### config.mk
export PLATFORM = ihp-sg13g2
export DESIGN_NAME = fcl_rc_supervisor
export DESIGN_NICKNAME = d
export VERILOG_FILES = /design/src/rtl/fcl_rc_pkg.sv /design/src/rtl/fcl_rc_watchdog.sv /design/src/rtl/fcl_rc_supervisor.sv
export SDC_FILE = /design/constraint.sdc
export NUM_CORES = 1
export LEC_CHECK = 0
export BUFFER_PORTS_ARGS = -buffer_cell sg13g2_buf_2
export CAP_MARGIN = 20
export CORE_MARGIN = 22
export CORE_UTILIZATION = 40
export CTS_CLUSTER_SIZE = 8
export DETAILED_ROUTE_END_ITERATION = 10
export GPL_ROUTABILITY_DRIVEN = 0
export GPL_TIMING_DRIVEN = 0
export PLACE_DENSITY_LB_ADDON = 0.1
export SLEW_MARGIN = 5
export SYNTH_ARGS = -nofsm -noshare
export SYNTH_HDL_FRONTEND = slang
export SYNTH_HIERARCHICAL = 1
export SYNTH_SLANG_ARGS = --single-unit
### constraint.sdc
create_clock -name clk_in -period 7.5 [get_ports clk_in]
set_clock_uncertainty 0.05 [all_clocks]
set_input_delay 1.125 -clock clk_in [delete_from_list [all_inputs] [get_ports clk_in]]
set_output_delay 1.125 -clock clk_in [all_outputs]
set_load 0.02 [all_outputs]
### src/rtl/fcl_rc_pkg.sv
// Shared definitions for the RC supervisor: state encoding, register map,
// register reset values and the signed threshold/clamp helpers.
package fcl_rc_pkg;

  localparam int NUM_CH = 6;

  typedef enum logic [2:0] {
    ST_DISARMED  = 3'd0,
    ST_ARMING    = 3'd1,
    ST_ARMED     = 3'd2,
    ST_DISARMING = 3'd3,
    ST_FAILSAFE  = 3'd4
  } rc_state_e;

  localparam logic [2:0] REG_STATUS   = 3'd0;
  localparam logic [2:0] REG_TIMEOUT  = 3'd1;
  localparam logic [2:0] REG_ARM_THR  = 3'd2;
  localparam logic [2:0] REG_ARM_HOLD = 3'd3;
  localparam logic [2:0] REG_LIMIT    = 3'd4;
  localparam logic [2:0] REG_CONTROL  = 3'd5;

  localparam logic [7:0]  DEF_TIMEOUT  = 8'd50;
  localparam logic [14:0] DEF_ARM_THR  = 15'd16000;
  localparam logic [11:0] DEF_ARM_HOLD = 12'd1000;
  localparam logic [14:0] DEF_LIMIT    = 15'd25600;
  localparam logic [7:0]  WD_MAX       = 8'd255;

  // Comparisons are done at 17 bits so -thr never overflows.
  function automatic logic below_neg(input logic [15:0] v, input logic [14:0] thr);
    return $signed({v[15], v}) < -$signed({2'b00, thr});
  endfunction

  function automatic logic above_pos(input logic [15:0] v, input logic [14:0] thr);
    return $signed({v[15], v}) > $signed({2'b00, thr});
  endfunction

  function automatic logic [15:0] clamp_lim(input logic [15:0] v, input logic [14:0] lim);
    logic signed [16:0] vx, hi, lo;
    vx = $signed({v[15], v});
    hi = $signed({2'b00, lim});
    lo = -hi;
    if (vx > hi)      return hi[15:0];
    else if (vx < lo) return lo[15:0];
    else              return v;
  endfunction

endpackage

### src/rtl/fcl_rc_watchdog.sv
// One receiver channel: 2-flop synchroniser, falling-edge detect and a
// saturating millisecond counter that flags the channel lost.
module fcl_rc_watchdog
  import fcl_rc_pkg::*;
(
  input  logic       clk_in,
  input  logic       _reset_in,
  input  logic       pwm,
  input  logic       tick,
  input  logic [7:0] timeout,
  output logic       lost
);

  // sync[1:0] is the synchroniser, sync[2] the previous synchronised value
  logic [2:0] sync;
  logic       fall;
  logic [7:0] wd;

  always_ff @(posedge clk_in or negedge _reset_in) begin
    if (!_reset_in) sync <= '0;
    else            sync <= {sync[1:0], pwm};
  end

  assign fall = sync[2] & ~sync[1];

  always_ff @(posedge clk_in or negedge _reset_in) begin
    if (!_reset_in)                wd <= WD_MAX;
    else if (fall)                 wd <= '0;
    else if (tick && wd != WD_MAX) wd <= wd + 8'd1;
  end

  assign lost = (timeout != '0) && (wd >= timeout);

endmodule

### src/rtl/fcl_rc_supervisor.sv
// RC link supervisor: per-channel loss watchdogs, stick-gesture arming FSM,
// clamped command outputs and an RBUS register block.
module fcl_rc_supervisor
  import fcl_rc_pkg::*;
#(
  parameter int INPUT_CLOCK_SPEED = 125000000,
  parameter int RBUS_ADDR_WIDTH   = 16,
  parameter int RBUS_DATA_WIDTH   = 16,
  parameter int RBUS_OFFSET       = 0
) (
  input  logic                       clk_in,
  input  logic                       _reset_in,
  input  logic [NUM_CH-1:0]          pwm_in,
  input  logic signed [15:0]         pwm_1_in,
  input  logic signed [15:0]         pwm_2_in,
  input  logic signed [15:0]         pwm_3_in,
  input  logic signed [15:0]         pwm_4_in,
  input  logic signed [15:0]         pwm_5_in,
  input  logic signed [15:0]         pwm_6_in,
  output logic signed [15:0]         cmd_1_out,
  output logic signed [15:0]         cmd_2_out,
  output logic signed [15:0]         cmd_3_out,
  output logic signed [15:0]         cmd_4_out,
  output logic signed [15:0]         cmd_5_out,
  output logic signed [15:0]         cmd_6_out,
  output logic                       armed_out,
  output logic                       failsafe_out,
  output logic                       link_ok_out,
  output logic [RBUS_DATA_WIDTH-1:0] rbus_data_out,
  input  logic [RBUS_DATA_WIDTH-1:0] rbus_data_in,
  input  logic [RBUS_ADDR_WIDTH-1:0] rbus_addr_in,
  input  logic                       rbus_read_in,
  input  logic                       rbus_write_in,
  output logic                       rbus_ack_out
);

  localparam int TICK_DIV = (INPUT_CLOCK_SPEED / 1000 < 1) ? 1 : INPUT_CLOCK_SPEED / 1000;

  logic [NUM_CH-1:0][15:0] pwm, cmd;
  logic [NUM_CH-1:0]       lost;
  logic [31:0]             tick_cnt;
  logic                    tick, link_ok;
  logic [7:0]              timeout_r;
  logic [14:0]             arm_thr_r, limit_r;
  logic [11:0]             arm_hold_r, hold_cnt;
  rc_state_e               state, state_nxt;

  assign pwm = {pwm_6_in, pwm_5_in, pwm_4_in, pwm_3_in, pwm_2_in, pwm_1_in};

  // 1 ms tick
  always_ff @(posedge clk_in or negedge _reset_in) begin
    if (!_reset_in)  tick_cnt <= '0;
    else if (tick)   tick_cnt <= '0;
    else             tick_cnt <= tick_cnt + 32'd1;
  end
  assign tick = (tick_cnt == 32'(TICK_DIV - 1));

  for (genvar i = 0; i < NUM_CH; i++) begin : g_wd
    fcl_rc_watchdog u_wd (
      .clk_in    (clk_in),
      ._reset_in (_reset_in),
      .pwm       (pwm_in[i]),
      .tick      (tick),
      .timeout   (timeout_r),
      .lost      (lost[i])
    );
  end

  assign link_ok = ~|lost;

  // RBUS decode relative to the base address
  logic [RBUS_ADDR_WIDTH-1:0] rel;
  logic [2:0]                 idx;
  logic                       in_win, rd_hit, wr_hit, force_disarm;
  logic [15:0]                rdata;
  logic                       unused_data;

  assign rel          = rbus_addr_in - RBUS_ADDR_WIDTH'(RBUS_OFFSET);
  assign in_win       = (rel[RBUS_ADDR_WIDTH-1:3] == '0);
  assign idx          = rel[2:0];
  assign rd_hit       = in_win && (idx <= REG_LIMIT);
  assign wr_hit       = in_win && (idx >= REG_TIMEOUT) && (idx <= REG_CONTROL);
  assign rbus_ack_out = (rbus_read_in & rd_hit) | (rbus_write_in & wr_hit);
  assign force_disarm = rbus_write_in && in_win && (idx == REG_CONTROL) && rbus_data_in[0];
  assign unused_data  = ^rbus_data_in;

  always_comb begin
    rdata = '0;
    if (rbus_read_in && in_win) begin
      case (idx)
        REG_STATUS:   rdata = {2'b00, lost, 5'b00000, state};
        REG_TIMEOUT:  rdata = {8'h00, timeout_r};
        REG_ARM_THR:  rdata = {1'b0, arm_thr_r};
        REG_ARM_HOLD: rdata = {4'h0, arm_hold_r};
        REG_LIMIT:    rdata = {1'b0, limit_r};
        default:      rdata = '0;
      endcase
    end
  end
  assign rbus_data_out = RBUS_DATA_WIDTH'(rdata);

  always_ff @(posedge clk_in or negedge _reset_in) begin
    if (!_reset_in) begin
      timeout_r  <= DEF_TIMEOUT;
      arm_thr_r  <= DEF_ARM_THR;
      arm_hold_r <= DEF_ARM_HOLD;
      limit_r    <= DEF_LIMIT;
    end else if (rbus_write_in && in_win) begin
      case (idx)
        REG_TIMEOUT:  timeout_r  <= rbus_data_in[7:0];
        REG_ARM_THR:  arm_thr_r  <= rbus_data_in[14:0];
        REG_ARM_HOLD: arm_hold_r <= rbus_data_in[11:0];
        REG_LIMIT:    limit_r    <= rbus_data_in[14:0];
        default: ;
      endcase
    end
  end

  // Gestures and arming FSM
  logic ch1_low, arm_g, disarm_g, hold_done;
  assign ch1_low   = below_neg(pwm[0], arm_thr_r);
  assign arm_g     = ch1_low & above_pos(pwm[3], arm_thr_r);
  assign disarm_g  = ch1_low & below_neg(pwm[3], arm_thr_r);
  assign hold_done = (hold_cnt == arm_hold_r);

  always_ff @(posedge clk_in or negedge _reset_in) begin
    if (!_reset_in) state <= ST_DISARMED;
    else            state <= state_nxt;
  end

  always_comb begin
    state_nxt = state;
    case (state)
      ST_DISARMED:  if (arm_g && link_ok) state_nxt = ST_ARMING;
      ST_ARMING:    if (!arm_g || !link_ok) state_nxt = ST_DISARMED;
                    else if (hold_done)     state_nxt = ST_ARMED;
      ST_ARMED:     if (!link_ok)           state_nxt = ST_FAILSAFE;
                    else if (disarm_g)      state_nxt = ST_DISARMING;
      ST_DISARMING: if (!link_ok)           state_nxt = ST_FAILSAFE;
                    else if (!disarm_g)     state_nxt = ST_ARMED;
                    else if (hold_done)     state_nxt = ST_DISARMED;
      ST_FAILSAFE:  if (link_ok && ch1_low) state_nxt = ST_DISARMED;
      default:                              state_nxt = ST_DISARMED;
    endcase
    if (force_disarm) state_nxt = ST_DISARMED;
  end

  always_comb begin
    armed_out    = (state == ST_ARMED) || (state == ST_DISARMING);
    failsafe_out = (state == ST_FAILSAFE);
  end

  // Hold counter restarts on any state change and saturates instead of wrapping
  always_ff @(posedge clk_in or negedge _reset_in) begin
    if (!_reset_in)                 hold_cnt <= '0;
    else if (state_nxt != state)    hold_cnt <= '0;
    else if (tick && hold_cnt != '1) hold_cnt <= hold_cnt + 12'd1;
  end

  // Commands follow the next state so they are non-zero exactly while armed
  logic armed_nxt;
  assign armed_nxt = (state_nxt == ST_ARMED) || (state_nxt == ST_DISARMING);

  always_ff @(posedge clk_in or negedge _reset_in) begin
    if (!_reset_in) begin
      cmd         <= '0;
      link_ok_out <= 1'b0;
    end else begin
      for (int i = 0; i < NUM_CH; i++)
        cmd[i] <= armed_nxt ? clamp_lim(pwm[i], limit_r) : 16'd0;
      link_ok_out <= link_ok;
    end
  end

  assign cmd_1_out = cmd[0];
  assign cmd_2_out = cmd[1];
  assign cmd_3_out = cmd[2];
  assign cmd_4_out = cmd[3];
  assign cmd_5_out = cmd[4];
  assign cmd_6_out = cmd[5];

endmodule

## Word-level counts from Yosys, hierarchy flattened

Index checks and enable logic that the tools add are counted.

- Add/sub/neg operators: 10
- Multipliers: 0
- Divide/modulo/power cells: 0
- $lt $le $gt $ge: 24
- Equal/unequal tests: 21
- Shifts and indexed selects: 0
- Mux-type cells: 46
- Bitwise logic cells: 17
- Reductions and logical operators: 43

Operators with widths:

| operator | count |
|---|---|
| $mux W16 | 19 |
| $lt A16 B17 Y1 | 8 |
| $gt A16 B16 Y1 | 7 |
| $mux W8 | 12 |
| $pmux W15 S5 | 1 |
| $add A8 B1 Y8 const B | 6 |
| $ge A8 B8 Y1 | 6 |
| $ne A8 B8 Y1 const B | 6 |
| $neg A15 Y17 | 2 |
| $add A32 B1 Y32 const B | 1 |
| $eq A32 B17 Y1 const B | 1 |
| $mux W32 | 1 |
| $mux W3 | 10 |
| $mux W12 | 2 |
| $logic_and A1 B1 Y1 | 22 |
| $eq A3 B2 Y1 const B | 6 |
| $pmux W3 S5 | 1 |
| $reduce_bool A2 Y1 | 7 |
| $logic_not A13 Y1 | 1 |
| $add A12 B1 Y12 const B | 1 |
| $eq A12 B12 Y1 | 1 |
| $ne A12 B12 Y1 const B | 1 |
| $and A1 B1 Y1 | 10 |
| $eq A3 B3 Y1 const B | 3 |
| other kinds (12) | 26 |

- Bits in registers: 260
- Latch bits: 0
- Bits in writable memories: 0
- Memory bits (read-only): 0
- Output and inout bits: 116
- Word-level logic and storage cells: 187
- Memories: 0

## Longest topological paths before layout

Gate-level depths: netlist of run 1.

- Depth in word-level cells: 11
- Gate-level depth with buffers: 23

## Modules after synthesis

Netlist of run 1, hierarchy kept.

Modules (own cells, without submodules):

| module | times used | cells an instance | area each (sq um) | sequential area each (sq um) |
|---|---|---|---|---|
| fcl_rc_supervisor | 1 | 2370 | 30732.5 | 9503.8 |
| fcl_rc_watchdog | 6 | 67 | 1065.0 | 538.9 |

## Least setup slack after synthesis of run 1

No wires, ideal clock.

- Kind: input to output
- Start point: input rbus_addr_in[6]
- End point: output rbus_data_out[10]
- Arrival: 2.066 ns
- Slack: 4.259 ns
- Stages: 7
- Path buffers: 2
- Path through: nor4_1 > nand3_1 > nor4_1 > nand2_1 > buf_1 > buf_1 > nor2_1

- Word-level cells in the longest chain between the ends: 3

Ends and longest elaborated chain:

| element | RTL line | RTL |
|---|---|---|
| from (decl) | fcl_rc_supervisor.sv:31 | `input logic [RBUS_ADDR_WIDTH-1:0] rbus_addr_in,` |
| $logic_not A13 Y1 | fcl_rc_supervisor.sv:79 | `assign in_win = (rel[RBUS_ADDR_WIDTH-1:3] == '0);` |
| $logic_and A1 B1 Y1 | fcl_rc_supervisor.sv:89 | `if (rbus_read_in && in_win) begin` |
| $mux W16 | fcl_rc_supervisor.sv:89 |  |
| to (decl) | fcl_rc_supervisor.sv:29 | `output logic [RBUS_DATA_WIDTH-1:0] rbus_data_out,` |

No other way between the ends.

## Worst setup path after layout of run 1

- Start point: input pwm_1_in[0]
- End point: register cmd (netlist bit cmd_1_out[0])

- Word-level cells in the longest chain between the ends: 10
- Elaborated cells on any way between the ends: 24

Ends and longest elaborated chain:

| element | RTL line | RTL |
|---|---|---|
| from (decl) | fcl_rc_supervisor.sv:14 | `input logic signed [15:0] pwm_1_in,` |
| $lt A16 B17 Y1 | fcl_rc_pkg.sv:30 | `return $signed({v[15], v}) < -$signed({2'b00, thr});` |
| $and A1 B1 Y1 | fcl_rc_supervisor.sv:122 | `assign arm_g = ch1_low & above_pos(pwm[3], arm_thr_r);` |
| $logic_not A1 Y1 | fcl_rc_supervisor.sv:135 | `ST_ARMING: if (!arm_g \|\| !link_ok) state_nxt = ST_DISARMED;` |
| $logic_or A1 B1 Y1 | fcl_rc_supervisor.sv:135 |  |
| $mux W3 | fcl_rc_supervisor.sv:135 |  |
| $pmux W3 S5 | fcl_rc_supervisor.sv:133 | `case (state)` |
| $mux W3 | fcl_rc_supervisor.sv:145 | `if (force_disarm) state_nxt = ST_DISARMED;` |
| $eq A3 B2 Y1 | fcl_rc_supervisor.sv:162 | `assign armed_nxt = (state_nxt == ST_ARMED) \|\| (state_nxt == ST_DISARMING);` |
| $logic_or A1 B1 Y1 | fcl_rc_supervisor.sv:162 |  |
| $mux W16 * | fcl_rc_supervisor.sv:170 | `cmd[i] <= armed_nxt ? clamp_lim(pwm[i], limit_r) : 16'd0;` |
| to (signal, indexed assignment) | fcl_rc_supervisor.sv:170 |  |
| to (decl) | fcl_rc_supervisor.sv:39 | `logic [NUM_CH-1:0][15:0] pwm, cmd;` |

Mark *: on every way between the ends. The rest lies on a longest branch, timed or not.
A chain may end at the register's enable or synchronous reset.

==> summary.txt, run 1 <==
Synth
  – Synthesized area per cell: 13.4 µm²
  – Post-synth top flop: dfrbpq_1
  – Yosys cell types: 38
  – Area contributors post-synth: dfrbpq_1, o21ai_1, nor2_1
  – Synthesized Nets: 2910
  – Sequential area share after synthesis: 0.343
  – Post-Syn Area: 37100 µm²
  – Flops & latches, synth: 260
  – Synth top area share: 0.343
  – Post-synth top area cell: dfrbpq_1
  – Post-Synthesis Cells: 2772
  – Synth warn: 9

Clock tree
  – H-tree levels: 3
  – Post-CTS Resized: 0
  – CTS tree: done
  – Clock insertion delay at the later pin of the skew report: 0.28 ns
  – Cts bufs inserted: 42
  – Hold_buf cts: 0
  – CTS root buf: buf_16
  – CTS sink count: 260
  – Clock Path Buffers: 3
  – Postcts setup bufs: 0
  – Reg clk slew, reported paths: 0.02 ns

STA
  – Hold Violations, Final: 0
  – Final TNS setup: 0 ns
  – Slew Viols, Final: 0
  – Fin crit period: 4.04 ns
  – RSZ-0062 raised after global routing: false
  – Fmax: 247 MHz
  – Max-fanout violation count: 0
  – Tightest Pin Transition: 0.539 ns
  – Final setup viols: 0
  – Rel. slew slack: 0.785
  – Fin crit share: 0.539

Final layout
  – Nets: 3364
  – Post-layout util: 0.463
  – Share of cells above drive strength 1: 0.110
  – Synthesis-to-layout area growth: 14.9%
  – Diodes inserted: 0

Drt
  – Remaining routing DRC violations: 0
  – Via/cell ratio: 7.06
  – TritonRoute pass-1 iters: 5
  – Via count: 22800
  – WL/cell: 39.0 µm
  – Total Wirelength: 126 mm
  – Initial DRC count: 1910
  – Antenna-violating nets left: 0

Global routing
  – Vias in the first global route: 21600
  – All-layer global routing usage: 0.132
  – First-pass GRT wire length: 178 mm
  – Initial antenna violation count: 0
  – Grt ovf: 0
  – Largest net degree at the start of global routing: 9

Worst setup path
  – Largest delay contributor family on the critical path: compound AO/OA/AOI/OAI gates
  – Crit Path Class: input port to flip-flop
  – Startpoint Class: input port
  – RR Endpoint: cmd_4_out[10]$_DFF_PN0_
  – CP Cell Sequence: buf_1 -> nand3_1 -> and4_1 -> a21o_1 -> a21oi_1 -> o21ai_1 -> a221oi_1 -> o21ai_1 -> o21ai_1 -> a21o_1 -> buf_2 -> nor2b_1 -> and2_1 -> o21ai_1 -> buf_2 -> buf_8 -> buf_1 -> buf_4 -> buf_1 -> a21oi_1
  – CP most frequent cell: o21ai_1
  – Worst Path Buf+Inv: 7
  – Worst R2R Start: limit_r[1]$_DFFE_PN0P_
  – Crit path max-delay cell type: buf_1
  – CP endpoint kind: flip-flop
  – Worst Reg-to-Reg Cells: 24
  – Slowest stage delay, CP: 0.32 ns
  – Worst EP required: 7.56 ns
  – Worst Path Max Fanout: 8
  – R2R Setup Slk: 3.46 ns
  – CP arrival: 4.10 ns

Pwr
  – VDD IR-drop max: 2620 µV
  – Reported net switching power: 0.630 mW
  – Logic gate share of total power: 0.077
  – Switching Share: 0.179
  – Leak pwr: 3290 nW
  – P per Cell Area: 82.4 nW/µm²
  – Reg power frac: 0.523
  – Clk network pwr share: 0.400
  – P_int: 2.88 mW
  – Power, Total: 3.51 mW

Place
  – PortBufs: 168
  – DP Wirelength: 106 mm

Hold path
  – Hold Path Class: flip-flop to flip-flop
  – Hold Startpoint: g_wd[3].u_wd/sync[0]$_DFF_PN0_
  – WHS Endpoint: g_wd[3].u_wd/sync[1]$_DFF_PN0_
  – Worst hold stages: 0

Floorplan
  – Die Ht: 349 µm
  – Row count: 80
  – IO Count: 254
  – Die area: 122000 µm²
  – N_taps: 0
  – Die Wd: 349 µm
  – Core box area: 92000 µm²
  – Initial core utilization: 0.403

Status
  – Outcome: completed

Run
  – Max cap viols: 0
==> worst max path at each step <==
| stage | start | to | slack, ns | depth (start not counted) |
|---|---|---|---|---|
| 2_1_floorplan | rbus_addr_in[6] | rbus_data_out[10] | 4.26 | 7 |
| 3_3_place_gp | _reset_in | cmd_3_out[0]$_DFF_PN0_ | 2.69 | 1 |
| 3_5_place_dp | pwm_1_in[0] | cmd_1_out[0]$_DFF_PN0_ | 3.28 | 20 |
| 4_1_cts | limit_r[1]$_DFFE_PN0P_ | rbus_data_out[1] | 3.47 | 13 |
| 5_1_grt | arm_thr_r[0]$_DFFE_PN0P_ | cmd_1_out[0]$_DFF_PN0_ | 3.30 | 23 |
| 6_report | pwm_1_in[0] | cmd_1_out[0]$_DFF_PN0_ | 3.46 | 20 |
==> placed cells by master, fill, tap and decap left out, types with 11 or more instances in the layout <==
master and n:
buf_2 219, buf_4 35, and2_1 36, nor2_1 312, buf_1 468, a221oi_1 60
nor2b_1 55, a22oi_1 103, nand2_1 212, nand3b_1 16, and3_1 15, xnor2_1 78
a21oi_1 235, buf_16 49, o21ai_1 259, mux2_1 95, xor2_1 59, nand4_1 58
nand2b_1 51, inv_1 122, nor3_2 16, nand3_1 118, dfrbpq_1 260, and4_1 11
buf_8 17, a21o_1 54, nor4_1 42, or3_1 14, or2_1 41, nor3_1 94
==> per-stage QoR <==
step | hold slack (ns) | area [µm²] | setup slack [ns] | cells
after global placement | 0.137 | 38700 | 2.69 | 2940
final | 0.143 | 42600 | 3.46 | 3232
after CTS | 0.145 | 42600 | 3.47 | 3232
after floorplan | 0.134 | 37100 | 4.26 | 2772
after global routing | 0.147 | 42600 | 3.30 | 3232
after detailed placement | 0.137 | 40400 | 3.28 | 3182
==> flip-flops by register name, indices dropped and copies added, names as in the netlist, 15 cells and up <==
name,count
g_wd.u_wd/wd,48
tick_cnt,32
g_wd.u_wd/sync,18
cmd_1_out,16
cmd_2_out,16
cmd_3_out,16
cmd_4_out,16
cmd_5_out,16
cmd_6_out,16
arm_thr_r,15
limit_r,15
==> layer usage <==
metal	vias to the layer above	track usage	wire, µm
Metal1	10700	-	-
Metal2	10700	0.314	57700
Metal3	1402	0.202	53900
Metal4	58	0.0231	13800
Metal5	-	0.00101	618
==> kinds of logic (layout without fill, tap and decap cells) <==
kind of cell,Yosys count,in the layout,share of synthesized area
other,1,1,0.000196
multiplexers,95,95,0.0464
XOR/XNOR,137,137,0.0536
buffers and inverters,452,912,0.0992
flip-flops,260,260,0.343
AO/OA/AOI/OAI,712,712,0.193
AND/OR/NAND/NOR,1115,1115,0.264
==> cell type report <==
cell class	count	area, µm²
fill	5742	49400
multi-input combinational	2059	20700
sequential	260	12700
timing repair buffer	410	3280
buffer	329	3010
clock buffer	49	2220
inverter	123	671
clock inverter	1	10.9
tie	1	7.26
==> synth_stat cells, types with 3 or more instances <==
cell	count
buf_2	51
nor3_2	16
nor2b_1	55
and3_1	15
xor2_1	59
or2_1	41
and3_2	3
nor4_1	42
a221oi_1	60
nand3_1	118
or3_1	14
buf_1	226
dfrbpq_1	260
inv_1	122
mux2_1	95
nand2_1	212
nor3_1	94
nor2_1	312
nand4_1	58
xnor2_1	78
buf_8	17
and4_1	11
nand2b_1	51
and2_1	36
a21o_1	54
or4_1	9
a21oi_1	235
nor4_2	4
nand3b_1	16
nor2_2	6
a22oi_1	103
o21ai_1	259
buf_4	35
==> power groups by stage <==
| stage | logic [mW] | clock network, mW | registers [mW] |
|---|---|---|---|
| 3_5_place_dp | 0.263 | 0 | 1.85 |
| 5_1_grt | 0.291 | 1.47 | 1.84 |
| 4_1_cts | 0.264 | 1.42 | 1.84 |
| 6_report | 0.269 | 1.41 | 1.84 |
| 3_3_place_gp | 0.241 | 0 | 1.87 |
| 2_1_floorplan | 0.154 | 0 | 1.85 |
Power figures use the tool's default switching activity.
==> run 2, diff against run 1 <==
==> constraint.sdc (replaced) <==
create_clock -name clk_in -period 3.6 [get_ports clk_in]
set_clock_uncertainty 0.05 [all_clocks]
set_input_delay 0.54 -clock clk_in [delete_from_list [all_inputs] [get_ports clk_in]]
set_output_delay 0.54 -clock clk_in [all_outputs]
set_load 0.02 [all_outputs]
==> run 2 against run 1 <==
Routed wire length rose by 0.33%. Flip-flop and latch count did not move. Sequential power rose by 110%. Highest routed layer unchanged. Register-to-register slack got worse by 3.3 ns. Largest power group unchanged. Die area did not move. Clock power rose by 110%. Setup slack got worse by 3.3 ns. Critical endpoint is now cmd_6_out[4]$_DFF_PN0_. Sequential share of layout area fell by 0.18 points.
==> summary.txt, run 2 (synthesis gave the netlist of run 1 again) <==
Status
  – Outcome: completed

Final layout
  – Diodes inserted: 0
  – Share of cells above drive strength 1: 0.126
  – Nets: 3375
  – Biggest register: g_wd.u_wd/wd
  – Cell area after layout: 42900 µm²
  – Synthesis-to-layout area growth: 15.5%
  – Max reg flops: 48
  – Biggest regs: g_wd.u_wd/wd (48), tick_cnt (32), g_wd.u_wd/sync (18)
  – Most common cell after layout, fill and taps aside: buf_1
  – Most frequent cells in the layout: buf_1, nor2_1, buf_2

Place
  – Area of placed instances: 40400 µm²
  – DP Wirelength: 106 mm
  – PortBufs: 168

Drt
  – Total Wirelength: 127 mm
  – Metal3 Wirelength: 54.0 mm
  – Remaining routing DRC violations: 0
  – TritonRoute pass-1 iters: 5
  – WL/cell: 39.0 µm
  – Antenna-violating nets left: 0
  – Initial DRC count: 1961
  – DR WL Metal4: 13.3 mm
  – Via count: 22800
  – Metal2 WL: 58.7 mm
  – Via/cell ratio: 7.03

Pwr
  – VDD IR-drop max: 5380 µV
  – Leak pwr: 3280 nW
  – P per Cell Area: 171 nW/µm²

STA
  – Rel. slew slack: 0.779
  – Final setup viols: 0
  – Fin crit period: 3.48 ns
  – Hold WS: 0.143 ns
  – Max-fanout violation count: 0
  – Hold Violations, Final: 0
  – Slew Viols, Final: 0
  – RSZ-0062 raised after global routing: false
  – Tightest Pin Transition: 0.554 ns
  – Fmax: 287 MHz
  – Fin crit share: 0.968

Worst setup path
  – CP endpoint kind: flip-flop
  – Crit Path Class: flip-flop to flip-flop
  – Startpoint Class: flip-flop
  – Worst EP required: 3.71 ns
  – CP arrival: 3.59 ns
  – Worst Path Max Fanout: 8
  – Worst Reg-to-Reg Cells: 25

Floorplan
  – Die area: 122000 µm²
  – IO Count: 254
  – N_taps: 0
  – Die Wd: 349 µm
  – Initial core utilization: 0.403
  – Core box area: 92000 µm²
  – Row count: 80
  – Die Ht: 349 µm

Clock tree
  – Clock Path Buffers: 3
  – Hold_buf cts: 0
  – CTS tree: done
  – Cts bufs inserted: 42
  – Clock insertion delay at the later pin of the skew report: 0.29 ns
  – Reg clk slew, reported paths: 0.03 ns
  – CTS root buf: buf_16
  – CTS sink count: 260
  – H-tree levels: 3

Global routing
  – Vias in the first global route: 21600
  – Initial antenna violation count: 0
  – All-layer global routing usage: 0.132
  – Grt ovf: 0
  – Largest net degree at the start of global routing: 9
  – First-pass GRT wire length: 178 mm

Run
  – Max cap viols: 0

Hold path
  – Hold Path Class: flip-flop to flip-flop
  – Worst hold stages: 0
## run 2: changes by cell type in the layout (fill, tap and decap cells not counted), sizes merged
cell	delta
buf	+11
## run 2: worst max-delay path, cell delays in order (launching register included)
cell	delay (ns)
dfrbpq_1	0.17
buf_4	0.09
buf_1	0.18
inv_1	0.11
buf_2	0.15
nand4_1	0.10
buf_2	0.12
o21ai_1	0.09
buf_2	0.14
and2_1	0.10
buf_2	0.10
buf_2	0.12
buf_1	0.20
nor2_1	0.09
nor3_2	0.17
nand3_1	0.12
a221oi_1	0.16
nand2b_1	0.15
a21oi_1	0.06
o21ai_1	0.10
buf_2	0.17
buf_8	0.11
buf_4	0.14
mux2_1	0.18
a22oi_1	0.09
nor2_1	0.06
## run 2: cell type report
cell class / count / area [µm²]
fill: 5724 / 49100
multi-input combinational: 2059 / 20700
sequential: 260 / 12700
timing repair buffer: 421 / 3490
buffer: 329 / 3020
clock buffer: 49 / 2220
inverter: 123 / 673
clock inverter: 1 / 10.9
tie: 1 / 7.26
## run 2: path summary, 6_finish.rpt
check,startpoint,end,slack [ns]
worst min register to register,g_wd[5].u_wd/sync[0]$_DFF_PN0_,g_wd[5].u_wd/sync[1]$_DFF_PN0_,0.14
min in group asynchronous,_reset_in,cmd_4_out[8]$_DFF_PN0_,0.92
worst max-delay path,limit_r[8]$_DFFE_PN0P_,cmd_6_out[4]$_DFF_PN0_,0.12
max in group asynchronous,_reset_in,tick_cnt[22]$_DFF_PN0_,1.58
worst max register to register,limit_r[8]$_DFFE_PN0P_,cmd_6_out[4]$_DFF_PN0_,0.12
worst min-delay path,g_wd[5].u_wd/sync[0]$_DFF_PN0_,g_wd[5].u_wd/sync[1]$_DFF_PN0_,0.14
## run 2: routing by layer
| layer | track usage | vias to the layer above | share of wire |
|---|---|---|---|
| Metal4 | 0.0231 | 35 | 0.11 |
| Metal2 | 0.314 | 10700 | 0.46 |
| Metal5 | 0.00101 | - | 0.0044 |
| Metal1 | - | 10700 | - |
| Metal3 | 0.202 | 1329 | 0.43 |
## run 2: power breakdown
group	internal, mW	switching, mW
logic	0.201	0.363
registers	3.83	0.00258
clock network	1.98	0.945
## run 2: repair_timing
item | in CTS | in global routing
endpoints found under the setup margin | 68 | 88
hold endpoints to repair | 0 | 0
setup buffers | 0 | 12
gates resized for setup | 18 | 43
pin swaps | 2 | 8
## run 2: stage by stage
stage / instances / setup TNS, ns / worst slack (ns) / util / power [mW]
floorplan: 2772 / 0 / 0.954 / - / 4.18
global placement: 2940 / -102.90 / -0.624 / 0.420 / 4.39
detailed placement: 3182 / -8.07 / -0.296 / 0.439 / 4.41
CTS: 3232 / 0 / 0.00731 / 0.464 / 7.33
global route: 3243 / 0 / 0.00321 / 0.466 / 7.51
finish: 3243 / 0 / 0.115 / 0.466 / 7.32
==> run 3, diff against run 2 <==
--- a/config.mk
+++ b/config.mk
@@ -5,6 +5,7 @@
 export SDC_FILE = /design/constraint.sdc
 export NUM_CORES = 1
 export LEC_CHECK = 0
+export ABC_AREA = 1
 export BUFFER_PORTS_ARGS = -buffer_cell sg13g2_buf_2
 export CAP_MARGIN = 20
 export CORE_MARGIN = 22
@@ -14,6 +15,7 @@
 export GPL_ROUTABILITY_DRIVEN = 0
 export GPL_TIMING_DRIVEN = 0
 export PLACE_DENSITY_LB_ADDON = 0.1
+export SKIP_LAST_GASP = 1
 export SLEW_MARGIN = 5
 export SYNTH_ARGS = -nofsm -noshare
 export SYNTH_HDL_FRONTEND = slang
==> run 3 against run 2 <==
Design area is 7.6% lower. Die area is 7.2% lower. Cell count is 2.0% lower. Synthesized cell count is 1.4% lower. Critical path depth is 3 higher. Count of clock-buffer cells in the layout stayed put. Setup slack better by 0.096 ns. Area after synthesis is 8.2% lower. Worst hold slack worse by 0.0028 ns. Total power is 4.5% higher. Highest routed layer unchanged.
==> summary.txt, run 3 <==
Global routing
  – First-pass GRT wire length: 151 mm
  – Grt Metal4 use: 0.0123
  – All-layer global routing usage: 0.119
  – Grt ovf: 0
  – Vias in the first global route: 19600
  – Initial antenna violation count: 0
  – Metal3 Use GR: 0.199
  – Largest net degree at the start of global routing: 9
  – Routing usage on Metal2: 0.273
  – GR peak layer: Metal2

Drt
  – Via/cell ratio: 6.42
  – Remaining routing DRC violations: 0
  – Initial DRC count: 1597
  – Total Wirelength: 106 mm
  – TritonRoute pass-1 iters: 5
  – WL/cell: 33.2 µm
  – Via count: 20400
  – Antenna-violating nets left: 0

Final layout
  – Diodes inserted: 0
  – Cell area after layout: 39700 µm²
  – Most frequent cells in the layout: nand2_1, buf_1, dfrbpq_1
  – Share of cells above drive strength 1: 0.152
  – Layout fillers: 5341
  – Post-layout util: 0.468
  – Synthesis-to-layout area growth: 16.4%
  – Max reg flops: 48
  – Biggest regs: g_wd.u_wd/wd (48), tick_cnt (32), g_wd.u_wd/sync (18)
  – Most common cell after layout, fill and taps aside: nand2_1
  – Nets: 3309
  – Biggest register: g_wd.u_wd/wd

Worst setup path
  – CP arrival: 3.46 ns
  – Worst Path Max Fanout: 8
  – Slowest stage delay, CP: 0.20 ns
  – Worst EP required: 3.67 ns
  – CP endpoint kind: flip-flop
  – Crit path max-delay cell type: buf_1
  – Startpoint Class: flip-flop
  – Crit Path Class: flip-flop to flip-flop

Clock tree
  – Reg clk slew, reported paths: 0.02 ns
  – Clock Path Buffers: 3
  – Clock insertion delay at the later pin of the skew report: 0.28 ns
  – H-tree levels: 3
  – CTS sink count: 260
  – Hold_buf cts: 0
  – Cts bufs inserted: 42
  – CTS tree: done
  – CTS root buf: buf_16

Synth
  – Post-Syn Area: 34100 µm²
  – Synth top area share: 0.374
  – Synth warn: 9
  – Synth cell count leaders: nand2_1, dfrbpq_1, inv_1
  – Flops & latches, synth: 260
  – Mux cell area share after synthesis: 0.00107
  – XOR/XNOR Fraction of Synth Area: 0.0268
  – Post-synthesis compound-gate area fraction: 0.155
  – Synthesized area per cell: 12.5 µm²
  – Main combinational cell family by area after synthesis: simple AND/OR/NAND/NOR gates
  – Post-synthesis simple-gate area fraction: 0.333
  – Yosys cell types: 39
  – Synthesized Nets: 2870
  – Area contributors post-synth: dfrbpq_1, nand2_1, o21ai_1
  – Post-Synthesis Cells: 2732
  – Sequential area share after synthesis: 0.374
  – Post-synth top area cell: dfrbpq_1
  – Most frequent cell after synthesis: nand2_1
  – Post-synth top flop: dfrbpq_1

Floorplan
  – Core box area: 84800 µm²
  – Die Wd: 336 µm
  – Row count: 77
  – N_taps: 0
  – Die area: 113000 µm²
  – Initial core utilization: 0.402
  – Die Ht: 336 µm
  – IO Count: 254

STA
  – RSZ-0062 raised after global routing: false
  – Fin crit share: 0.941
  – Slew Viols, Final: 0
  – Final setup viols: 0
  – Rel. slew slack: 0.838
  – Fmax: 295 MHz
  – Max-fanout violation count: 0
  – Fin crit period: 3.39 ns
  – Hold Violations, Final: 0
  – Final TNS setup: 0 ns
  – Tightest Pin Transition: 0.406 ns

Status
  – Outcome: completed

Pwr
  – P_int: 6.21 mW
  – Reg power frac: 0.527
  – Logic gate share of total power: 0.091
  – Leak pwr: 3000 nW
  – P per Cell Area: 193 nW/µm²
  – Reported net switching power: 1.44 mW
  – Power, Total: 7.65 mW
  – Switching Share: 0.188
  – Clk network pwr share: 0.382
  – VDD IR-drop max: 6550 µV

Place
  – PortBufs: 198
  – Area of placed instances: 37200 µm²
  – DP Wirelength: 88.6 mm

Hold path
  – Hold Path Class: flip-flop to flip-flop

Run
  – Max cap viols: 0
-- run 3: cell count changes in the layout (fill, tap and decap cells not counted), sizes merged, moves of 43 or more --
cell,change
a21o,-51
a221oi,-48
buf,-142
inv,+153
mux2,-93
nand2,+479
o21ai,-49
xor2,-43
-- run 3: final cells by class --
class | count | area, µm² | area share
buffer | 213 | 2210 | 0.0557
clock buffer | 49 | 2220 | 0.0561
clock inverter | 1 | 10.9 | 0.000275
inverter | 276 | 1540 | 0.0389
multi-input combinational | 1982 | 17600 | 0.444
sequential | 260 | 12700 | 0.321
tie | 1 | 7.26 | 0.000183
timing repair buffer | 395 | 3310 | 0.0834
-- run 3: kinds of logic after synthesis --
family | Yosys count
other | 1
XOR/XNOR | 63
AO/OA/AOI/OAI | 547
AND/OR/NAND/NOR | 1370
flip-flops | 260
buffers and inverters | 489
multiplexers | 2
-- run 3: power groups by stage --
stage | sequential (mW) | clock (mW) | combinational (mW)
after floorplan | 4.05 | 0 | 0.440
after global placement | 4.09 | 0 | 0.643
after detailed placement | 4.06 | 0 | 0.688
after CTS | 4.03 | 2.95 | 0.690
after global routing | 4.04 | 3.06 | 0.776
final | 4.03 | 2.92 | 0.696
-- run 3: critical path, delay by kind of cell, from the launching register on --
kind	cells	cell delay, ns
DFF	1	0.18
AOI/OAI and AO/OA	3	0.40
buffers and inverters	13	1.31
and+or+nand+nor	12	1.26
-- run 3: final timing paths --
kind | from | endpoint | slack (ns) | cells after the start
setup / recovery | limit_r[1]$_DFFE_PN0P_ | cmd_1_out[5]$_DFF_PN0_ | 0.21 | 28
hold / removal | g_wd[2].u_wd/sync[0]$_DFF_PN0_ | g_wd[2].u_wd/sync[1]$_DFF_PN0_ | 0.14 | 0
setup reg to reg | limit_r[1]$_DFFE_PN0P_ | cmd_1_out[5]$_DFF_PN0_ | 0.21 | 28
hold reg to reg | g_wd[2].u_wd/sync[0]$_DFF_PN0_ | g_wd[2].u_wd/sync[1]$_DFF_PN0_ | 0.14 | 0
max in group asynchronous | _reset_in | arm_hold_r[10]$_DFFE_PN0P_ | 1.56 | 6
min in group asynchronous | _reset_in | g_wd[1].u_wd/sync[2]$_DFF_PN0_ | 0.71 | 2
-- run 3: timing repair --
item	CTS	global route
pin swaps	2	7
resized for setup	9	30
endpoints found under the setup margin	54	76
setup buffers	3	8
-- run 3: layer usage --
metal	vias to the layer above	part of all wire	wire length, µm
Metal4	24	0.080	8450
Metal1	9994	-	-
Metal5	-	0.0018	189
Metal2	9352	0.45	48000
Metal3	1036	0.46	49000
-- run 3: per-stage QoR --
stage / hold slack (ns) / std cells / setup slack (ns)
final: 0.140 / 3177 / 0.211
after global routing: 0.134 / 3177 / 0.000202
after CTS: 0.138 / 3169 / 0.0165
after detailed placement: 0.134 / 3116 / -0.317
after global placement: 0.135 / 2930 / -0.559
after floorplan: 0.134 / 2732 / 1.19
